==> src/rtl/cpu_pkg.sv <==
// Shared CPU definitions: FSM state encodings, opcodes and branch helper.
// Used by both the datapath and the control unit.
package cpu_pkg;

    typedef enum logic [2:0] {
        FETCH      = 3'b000,
        DECODE     = 3'b001,
        EXECUTE    = 3'b010,
        MEMORY     = 3'b011,
        WRITEBACK  = 3'b100,
        HALT_STATE = 3'b101
    } state_t;

    localparam logic [2:0] OP_NOP   = 3'b000;
    localparam logic [2:0] OP_ALUR  = 3'b001;
    localparam logic [2:0] OP_ADDI  = 3'b010;
    localparam logic [2:0] OP_LOAD  = 3'b011;
    localparam logic [2:0] OP_STORE = 3'b100;
    localparam logic [2:0] OP_JMP   = 3'b101;
    localparam logic [2:0] OP_BR    = 3'b110;
    localparam logic [2:0] OP_HALT  = 3'b111;

    localparam logic [2:0] ALU_ADD  = 3'b000;

    // cond=0 jumps always, cond=1 only when the zero flag is set
    function automatic logic branch_taken(input logic cond, input logic zf);
        return !cond || zf;
    endfunction

endpackage

==> src/rtl/control_unit.sv <==
// Multi-cycle control FSM: fetch/decode/execute/memory/writeback/halt.
// Every strobe is decoded combinationally from state, instr, zf and reset.
module control_unit
    import cpu_pkg::*;
(
    input  logic       clk,
    input  logic       reset,
    input  logic [7:0] instr,
    input  logic       zf,
    output logic [2:0] state,
    output logic [2:0] next_state,
    output logic       pc_we,
    output logic       pc_sel,
    output logic       pc_jmp_sel,
    output logic [3:0] pc_offset,
    output logic       addr_sel,
    output logic [3:0] addr_offset,
    output logic       mem_sel,
    output logic       mem_we,
    output logic [2:0] alu_opcode,
    output logic       alu_sel_a,
    output logic       alu_sel_b,
    output logic       alu_we,
    output logic       zf_we,
    output logic       ir_we,
    output logic       a_sel,
    output logic       b_sel,
    output logic       a_we,
    output logic       b_we,
    output logic       halt
);

    state_t     state_q;
    logic [2:0] state_d;
    logic [2:0] op;
    logic       rsel;
    logic [3:0] imm;

    assign op   = instr[7:5];
    assign rsel = instr[4];
    assign imm  = instr[3:0];

    always_ff @(posedge clk or negedge reset) begin
        if (!reset) state_q <= FETCH;
        else        state_q <= state_t'(state_d);
    end

    assign state      = state_q;
    assign next_state = state_d;

    always_comb begin
        state_d     = FETCH;
        pc_we       = 1'b0;
        pc_sel      = 1'b0;
        pc_jmp_sel  = 1'b0;
        pc_offset   = 4'h0;
        addr_sel    = 1'b0;
        addr_offset = 4'h0;
        mem_sel     = 1'b0;
        mem_we      = 1'b0;
        alu_opcode  = 3'b000;
        alu_sel_a   = 1'b0;
        alu_sel_b   = 1'b0;
        alu_we      = 1'b0;
        zf_we       = 1'b0;
        ir_we       = 1'b0;
        a_sel       = 1'b0;
        b_sel       = 1'b0;
        a_we        = 1'b0;
        b_we        = 1'b0;
        halt        = 1'b0;

        // reset low forces FETCH and silences every strobe
        if (reset) begin
            case (state_q)
                FETCH: begin
                    ir_we   = 1'b1;
                    pc_we   = 1'b1;
                    state_d = DECODE;
                end
                DECODE: begin
                    state_d = (op == OP_HALT) ? HALT_STATE : EXECUTE;
                end
                EXECUTE: begin
                    case (op)
                        OP_ALUR: begin
                            alu_opcode = instr[2:0];
                            alu_we     = 1'b1;
                            zf_we      = 1'b1;
                            state_d    = WRITEBACK;
                        end
                        OP_ADDI: begin
                            alu_opcode = ALU_ADD;
                            alu_sel_a  = rsel;
                            alu_sel_b  = 1'b1;
                            alu_we     = 1'b1;
                            zf_we      = 1'b1;
                            state_d    = WRITEBACK;
                        end
                        OP_LOAD, OP_STORE: begin
                            state_d = MEMORY;
                        end
                        OP_JMP, OP_BR: begin
                            if (branch_taken(rsel, zf)) begin
                                pc_we      = 1'b1;
                                pc_sel     = 1'b1;
                                pc_offset  = imm;
                                pc_jmp_sel = (op == OP_BR);
                            end
                            state_d = FETCH;
                        end
                        default: state_d = FETCH;
                    endcase
                end
                MEMORY: begin
                    if (op == OP_LOAD) begin
                        addr_sel    = 1'b1;
                        addr_offset = imm;
                        state_d     = WRITEBACK;
                    end else if (op == OP_STORE) begin
                        addr_sel    = 1'b1;
                        addr_offset = imm;
                        mem_sel     = rsel;
                        mem_we      = 1'b1;
                    end
                end
                WRITEBACK: begin
                    if (op == OP_LOAD || op == OP_ALUR || op == OP_ADDI) begin
                        a_we  = !rsel;
                        b_we  = rsel;
                        a_sel = !rsel && (op == OP_LOAD);
                        b_sel = rsel && (op == OP_LOAD);
                    end
                end
                HALT_STATE: begin
                    halt    = 1'b1;
                    state_d = HALT_STATE;
                end
                default: state_d = FETCH;
            endcase
        end
    end

endmodule

==> config.mk <==
export PLATFORM = ihp-sg13g2
export DESIGN_NAME = control_unit
export DESIGN_NICKNAME = d
export VERILOG_FILES = /design/src/rtl/cpu_pkg.sv /design/src/rtl/control_unit.sv
export SDC_FILE = /design/constraint.sdc
export NUM_CORES = 1
export LEC_CHECK = 0
export BUFFER_PORTS_ARGS = -buffer_cell sg13g2_buf_2
export CORE_AREA = 22 22 85 88
export CTS_BUF_LIST = sg13g2_buf_4
export DETAILED_ROUTE_END_ITERATION = 8
export DIE_AREA = 0 0 107 110
export PLACE_DENSITY = 0.45
export SLEW_MARGIN = 20
export SYNTH_ARGS = -nofsm -noshare
export SYNTH_HDL_FRONTEND = slang
export SYNTH_SLANG_ARGS = --single-unit
==> constraint.sdc <==
create_clock -name clk -period 1.55 [get_ports clk]
set_input_delay 0 -clock clk [delete_from_list [all_inputs] [get_ports clk]]
set_output_delay 0 -clock clk [all_outputs]
set_load 0.02 [all_outputs]
== Word level (Yosys, flattened, before mapping) ==
Cells that the tools add are included.
Storage, ports and cells
  register bits after elaboration: 3
  bits in latches: 0
  RAM bits: 0
  ROM bits: 0
  bits of input ports: 11
  output and inout bits: 33
  word-level logic and storage cells: 85
  memories kept: 0
Operators by class
  add/subtract/negate cells: 0
  multipliers: 0
  divide/modulo/power cells: 0
  $lt $le $gt $ge: 0
  eq/ne operators: 12
  shift operators: 0
  multiplexer cells: 62
  bitwise operators: 0
  reduce and logical (&&, ||, !) cells: 10
Operators by type and width (count)
  $mux 1: 45
  $mux 4: 8
  $eq 3x3->1 const B: 6
  $mux 3: 6
  $pmux 3 s5: 1
  $eq 3x2->1 const B: 4
  $eq 3x1->1 const B: 2
  $pmux 3 s2: 1
  $reduce_or 2->1: 3
  $logic_not 3->1: 1
  $logic_or 1x1->1: 3
  $logic_and 1x1->1: 2
  $pmux 1 s2: 1
  $logic_not 1->1: 1

== Depth between registers and ports, before layout ==
Gate-level depths: netlist of the first run.
  depth after elaboration: 6
  depth in mapped cells: 5
  mapped depth without buffers: 4

== Worst setup path after synthesis of the first run ==
No wires, ideal clock.
  path type: register -> register
  from: register state_q[2] (netlist: state[2])
  to: register state_q[2] (netlist: state[2])
  data arrival time: 1.005 ns
  data required time: 1.409 ns
  slack: 0.403 ns
  stages on the path, launching flop included: 6
  cells stage by stage: dfrbpq_1 -> nor2b_2 -> nand3b_1 -> buf_4 -> nor3_1 -> or3_1
Between the ends
  cells in the longest elaborated chain, start to end: 3
RTL lines
  start, declared: RTL line control_unit.sv:33  | state_t state_q;
  start signal, assigned: RTL line control_unit.sv:45  | else state_q <= state_t'(state_d);
  $eq 3x3->1, or another cell as far along: RTL line control_unit.sv:75  | case (state_q)
  $pmux 3 s5 (*): RTL line control_unit.sv:75
  $mux 3 (*): RTL line control_unit.sv:74  | if (reset) begin
  net next_state[2]: RTL line control_unit.sv:11  | output logic [2:0] next_state,
The timed path passes the listed nets; every way through them passes the cells marked *.

== Worst setup path after layout of the first run ==
  from: register state_q[2] (netlist: state[2])
  to: output next_state[2]
Between the ends
  cells in the longest elaborated chain, start to end: 3
RTL lines (RTL line)
  $eq 3x3->1, or another cell as far along: control_unit.sv:75
  $pmux 3 s5 (*): control_unit.sv:75
  $mux 3 (*): control_unit.sv:74
  end, declared: control_unit.sv:11
Mark *: on every way between the ends. The rest lies on a longest branch, timed or not.

==> run_results.csv, run 1 <==
group,metric,value,unit
layout,fillCellCount,298,
route,avgRoutedWirePerCell,26.6,µm
cts,hold_buffers,0,
global_routing,antenna_found_initial,0,
synthesis,syn_inst,58,
layout,nets,116,
place,hpwlAfterDp,2540,µm
synthesis,ys_top_cells_by_area,"dfrbpq_1 22%, and2_1 19%, nor3_1 8.0%, nor2_1 7.5%, nand3b_1 5.6%",
place,placed_area,0.00105,mm²
timing,setup_tns,0,ns
floorplan,tap_cells,0,
layout,n_antenna_cell,0,
pwr,peakVddDrop,0.508,mV
worst_setup_path,setup.worst_path.end,"next_state[2]",
route,metal2_length,1640,µm
route,antenna_left,0,
global_routing,gr-usage-metal2,8.70,%
cts,cts_tree,"done",
global_routing,top_usage_layer,"Metal2",
route,vias,506,
layout,final_cell_mix,"43 x buf_2, 14 x and2_1, 7 x nor2_1",
worst_setup_path,worstSetupStartpoint,"state[2]",
worst_setup_path,cp-start-kind,"register",
timing,period_needed,1.24,ns
global_routing,grt_util_all_layers,3.19,%
cts,clkSinkCount,3,
worst_setup_path,critical_path_class,"reg -> out",
layout,drive_above_1_share,49.0,%
timing,worst_pin_slew,0.283,ns
route,drc,0,
route,route.metal3.wl,1130,µm
worst_setup_path,cp.arrival,1.24,ns
synthesis,synth_xor_area_share,2.14,%
pwr,power_density,286,mW/mm²
layout,multiInputGateArea,488,µm²
floorplan,die_h,110,µm
synthesis,synth_mux_area_share,0,%
timing,min_period_over_period,79.7,%
route,metal4_length,0,µm
floorplan,die_area,0.0118,mm²
timing,setup_viol,0,
worst_setup_path,crit_path_max_fanout,7,
layout,stdcell_count,104,
floorplan,io_pins,44,
global_routing,grt_pass1_wl,3900,µm
place,post-place-cells,100,
route,drt-pass1-iter-count,3,
synthesis,yosys.area.top_type,"dfrbpq_1",
synthesis,synth_compound_area_share,8.02,%
cts,numCtsBuffers,3,
synthesis,yosysTopAreaCellShare,21.7,%
timing,fmax,0.810,GHz
status,outcome,"finished clean",
synthesis,ys_types,22,
worst_setup_path,r2r_cells,4,
place,port_buffers,43,
layout,area_delta_synth_final,62.6,%
synthesis,synth_comb_area_leader,"simple AND/OR/NAND/NOR gates",
cts,postCtsSetupBuffers,0,
synthesis,seq_area_frac_synth,21.7,%
route,wirelength,2760,µm
timing,hold_viol,0,
timing,slew_viol_final,0,
worst_hold_path,hp-class,"in -> async",
floorplan,start_util,16.8,%
cts,htreeDepth,1,
place,routabilityCongestion,0.509,
timing,fin_worst_skew,0.000620,ns
worst_setup_path,critPathRequiredTime,1.55,ns
cts,clock-root-buffer,"buf_4",
global_routing,use_metal3,4.52,%
layout,layout_commonest_cell,"buf_2",
layout,largest_reg_flops,3,
worst_setup_path,rrSetupSlack,0.45,ns
global_routing,grt_pass1_vias,548,
layout,final_cell_area,0.00110,mm²
worst_setup_path,reg2reg_from,"state[2]",
layout,seqCellArea,147,µm²
floorplan,die_w,107,µm
synthesis,synth_warnings,1,
timing,max_slew_margin,88.7,%
timing,rsz0062_at_grt,"no",
cts,clock_latency,0.15,ns
flow_run,cap_violations,0,
route,drt_iter0_markers,18,
cts,cts_resized,0,
synthesis,synth-main-ff-cell,"dfrbpq_1",
floorplan,fp-row-count,17,
synthesis,synth_nets,69,
global_routing,grt_overflow_total,0,
synthesis,synth-simple-area-share,61.8,%
global_routing,grt_use_metal4,0,%
worst_setup_path,r2r_end,"state[2]",
cts,clock_path_buffers,2,
pwr,total_leakage_power,0.187,µW
floorplan,placeableCoreArea,0.00404,mm²
synthesis,syn_avg_cell_area,11.7,µm²
synthesis,synth.cell_area,679,µm²
global_routing,grt_max_degree,8,
synthesis,ys_ff_latch,3,
timing,drv_fanout,0,
route,viasPerCell,4.87,
worst_setup_path,crit_path_end_kind,"primary output",
cts,clkTransAtPathRegs,0.03,ns
[critical path: stages (launching register included)]
cell	delay [ns]
dfrbpq_1	0.20
nor2b_2	0.08
nand3b_1	0.27
nor3_1	0.27
or3_1	0.16
buf_2	0.11
[cells in the mapped netlist, types with 2 or more instances]
cell type,count
and2_1,14
nor2_1,7
nor3_1,6
inv_1,4
dfrbpq_1,3
nand3_1,3
nand3b_1,3
nand2_1,2
o21ai_1,2
or3_1,2
[power breakdown]
part | internal, µW | switching (µW)
combinational | 38.2 | 54.7
clock | 72.1 | 25.8
sequential | 117 | 7.42
total | 227 | 87.9
[cell type report]
type,count,area share (%)
inverter,4,1.97
clock inverter,1,0.493
sequential,3,13.3
multi-input combinational,49,44.2
clock buffer,3,3.95
timing repair buffer,44,36.0
[through the flow]
stage	setup slack (ns)	utilization (%)	hold WS [ns]	total power, µW
6_report	0.315	27.3	0.0589	315
5_1_grt	0.188	27.3	0.0619	334
4_1_cts	0.299	27.3	0.0592	319
3_5_place_dp	0.450	26.1	0.214	220
3_3_place_gp	0.501	26.1	0.207	219
2_1_floorplan	0.403	-	0.0603	174
[worst min-delay path by stage]
stage                        start       end  slack, ns  cells past startpoint
final                        reset  state[2]       0.06                      1
after global routing         reset  state[2]       0.06                      1
after CTS                    reset  state[2]       0.06                      1
after floorplan           instr[4]     a_sel       0.06                      1
after global placement    instr[4]     a_sel       0.21                      3
after detailed placement  instr[4]     a_sel       0.21                      3
[per-layer routing]
metal	up-vias	share of wire (%)
Metal1	286	-
Metal5	-	0
Metal3	0	41
Metal2	220	59
Metal4	0	0
[cells by family after synthesis]
family	count (synthesis)
xor+xnor	1
buf+inv	6
flops	3
compound gates	5
simple gates	43
No activity file was read; power rests on OpenSTA's default activity.
==> run 2, diff against run 1 <==
- PLACE_DENSITY: 0.45 -> 0.47
- clock period: 1.55 -> 1.1 ns (I/O delays scaled with it)
==> run 2 against run 1 <==
Sequential share of layout area shrank 0.55 points. Worst hold slack gained 0.0069 ns. Count of clock-buffer cells in the layout did not move. Setup slack worse by 0.25 ns. Via count rose by 4.9%.
==> run_results.csv, run 2 (synthesized netlist as in run 1, its figures left out) <==
group,metric,value,unit
route,wirelength,2850,µm
layout,layout_commonest_cell,"buf_2",
route,drt_iter0_markers,14,
place,hpwlAfterDp,2490,µm
cts,clock_latency,0.15,ns
cts,clkSinkCount,3,
worst_setup_path,crit_path_end_kind,"primary output",
worst_setup_path,crit_top_cell,"buf_2",
cts,numCtsBuffers,3,
floorplan,placeableCoreArea,0.00404,mm²
timing,fin_worst_skew,0.00141,ns
cts,clkTransAtPathRegs,0.03,ns
pwr,total_leakage_power,0.182,µW
worst_setup_path,cp-start-kind,"register",
worst_setup_path,crit_path_max_fanout,7,
floorplan,start_util,16.8,%
timing,period_needed,1.03,ns
route,viasPerCell,4.87,
timing,max_slew_margin,90.0,%
route,drc,0,
status,outcome,"finished clean",
pwr,p_seq_share,38.8,%
route,antenna_left,0,
layout,stdcell_count,109,
worst_setup_path,max_stage_delay,0.19,ns
route,avgRoutedWirePerCell,26.1,µm
pwr,p_clk_share,30.6,%
place,port_buffers,43,
worst_setup_path,critPathRequiredTime,1.10,ns
floorplan,io_pins,44,
cts,htreeDepth,1,
layout,drive_above_1_share,49.5,%
floorplan,die_area,0.0118,mm²
timing,drv_fanout,0,
worst_setup_path,rrSetupSlack,0.23,ns
pwr,combPwrFrac,30.6,%
global_routing,grt_pass1_wl,3960,µm
timing,worst_pin_slew,0.250,ns
worst_setup_path,critical_path_class,"reg -> out",
layout,nets,121,
worst_setup_path,cp_slowest_cell,"dfrbpq_2",
timing,slew_viol_final,0,
layout,fillCellCount,308,
place,placed_area,0.00107,mm²
pwr,power_density,389,mW/mm²
layout,final_cell_mix,"43 x buf_2, 14 x and2_1, 7 x nor2_1",
floorplan,die_h,110,µm
pwr,power.switching,129,µW
cts,clock_path_buffers,2,
timing,fmax,0.969,GHz
cts,clock-root-buffer,"buf_4",
global_routing,grt_pass1_vias,585,
worst_setup_path,path_cells,"nor2b_2 -> nand3b_1 -> buf_2 -> nor3_2 -> and2_1 -> buf_2",
timing,setup_viol,0,
place,routabilityCongestion,0.547,
timing,hold_viol,0,
flow_run,cap_violations,0,
route,drt-pass1-iter-count,2,
pwr,peakVddDrop,2.54,mV
layout,n_antenna_cell,0,
layout,final_cell_area,0.00116,mm²
timing,min_period_over_period,93.8,%
floorplan,fp-row-count,17,
worst_setup_path,cp_top_family,"simple AND/OR/NAND/NOR gates",
floorplan,die_w,107,µm
floorplan,tap_cells,0,
worst_setup_path,cp.arrival,1.03,ns
route,vias,531,
timing,hold_ws,0.0658,ns
global_routing,grt_util_all_layers,3.29,%
layout,area_delta_synth_final,71.7,%
global_routing,grt_overflow_total,0,
cts,cts_tree,"done",
pwr,p_int,324,µW
worst_setup_path,crit_buf_inv,2,
worst_hold_path,hp-class,"in -> async",
global_routing,grt_max_degree,8,
pwr,p_sw_share,28.4,%
place,post-place-cells,101,
global_routing,antenna_found_initial,0,
layout,largest_reg_flops,3,
[run 2: changes by cell type in the layout (fill, tap and decap cells not counted), sizes merged]
cell / delta
buf: +5
[run 2: per-layer routing]
layer / vias to the layer above / track usage, % / wire, µm
Metal4: 0 / 0 / 0
Metal1: 299 / - / -
Metal5: - / 0 / 0
Metal3: 0 / 5.92 / 1400
Metal2: 232 / 7.35 / 1450
[run 2: what timing repair did]
item | 4_1_cts | 5_1_grt
gates resized for setup | 0 | 3
hold buffers | 0 | 0
setup endpoints to repair | 2 | 10
pin swaps | 1 | 2
setup buffers | 0 | 4
gates cloned | 0 | 0
[run 2: final timing paths]
kind,start,endpoint,cells past startpoint
max,state[2],pc_offset[2],6
max in group asynchronous,reset,state[0],1
min reg2reg,state[0],state[1],2
min,reset,state[2],1
max reg2reg,state[2],state[2],5
min in group clk,reset,state[1],3
[run 2: power by group through the flow]
stage / combinational (µW) / clock (µW) / sequential (µW)
finish: 139 / 138 / 176
global route: 152 / 150 / 177
CTS: 137 / 141 / 175
detailed placement: 136 / 0 / 175
global placement: 136 / 0 / 176
floorplan: 65.1 / 0 / 180
[run 2: per-stage QoR]
step	total power (µW)	util (%)	setup WS, ns	setup TNS, ns
after floorplan	245	-	0.100	0
after global placement	312	26.4	0.193	0
after detailed placement	312	26.4	0.171	0
after CTS	453	27.7	0.0184	0
after global routing	479	28.8	-0.0136	-0.0721
final	453	28.8	0.0684	0
[run 2: final cells by class]
class | instances | area, µm² | share of cell area (%)
Multi-Input combinational cell | 49 | 495 | 42.5
Timing Repair Buffer | 49 | 450 | 38.6
Sequential cell | 3 | 149 | 12.8
Clock buffer | 3 | 43.5 | 3.74
Inverter | 4 | 21.8 | 1.87
Clock inverter | 1 | 5.44 | 0.467
[run 2: worst register-to-register path, stage delays in order (launching register included)]
cell      delay [ns]
dfrbpq_2        0.19
nor2b_2         0.07
nand3b_1        0.09
buf_2           0.13
nor3_2          0.14
or3_1           0.13
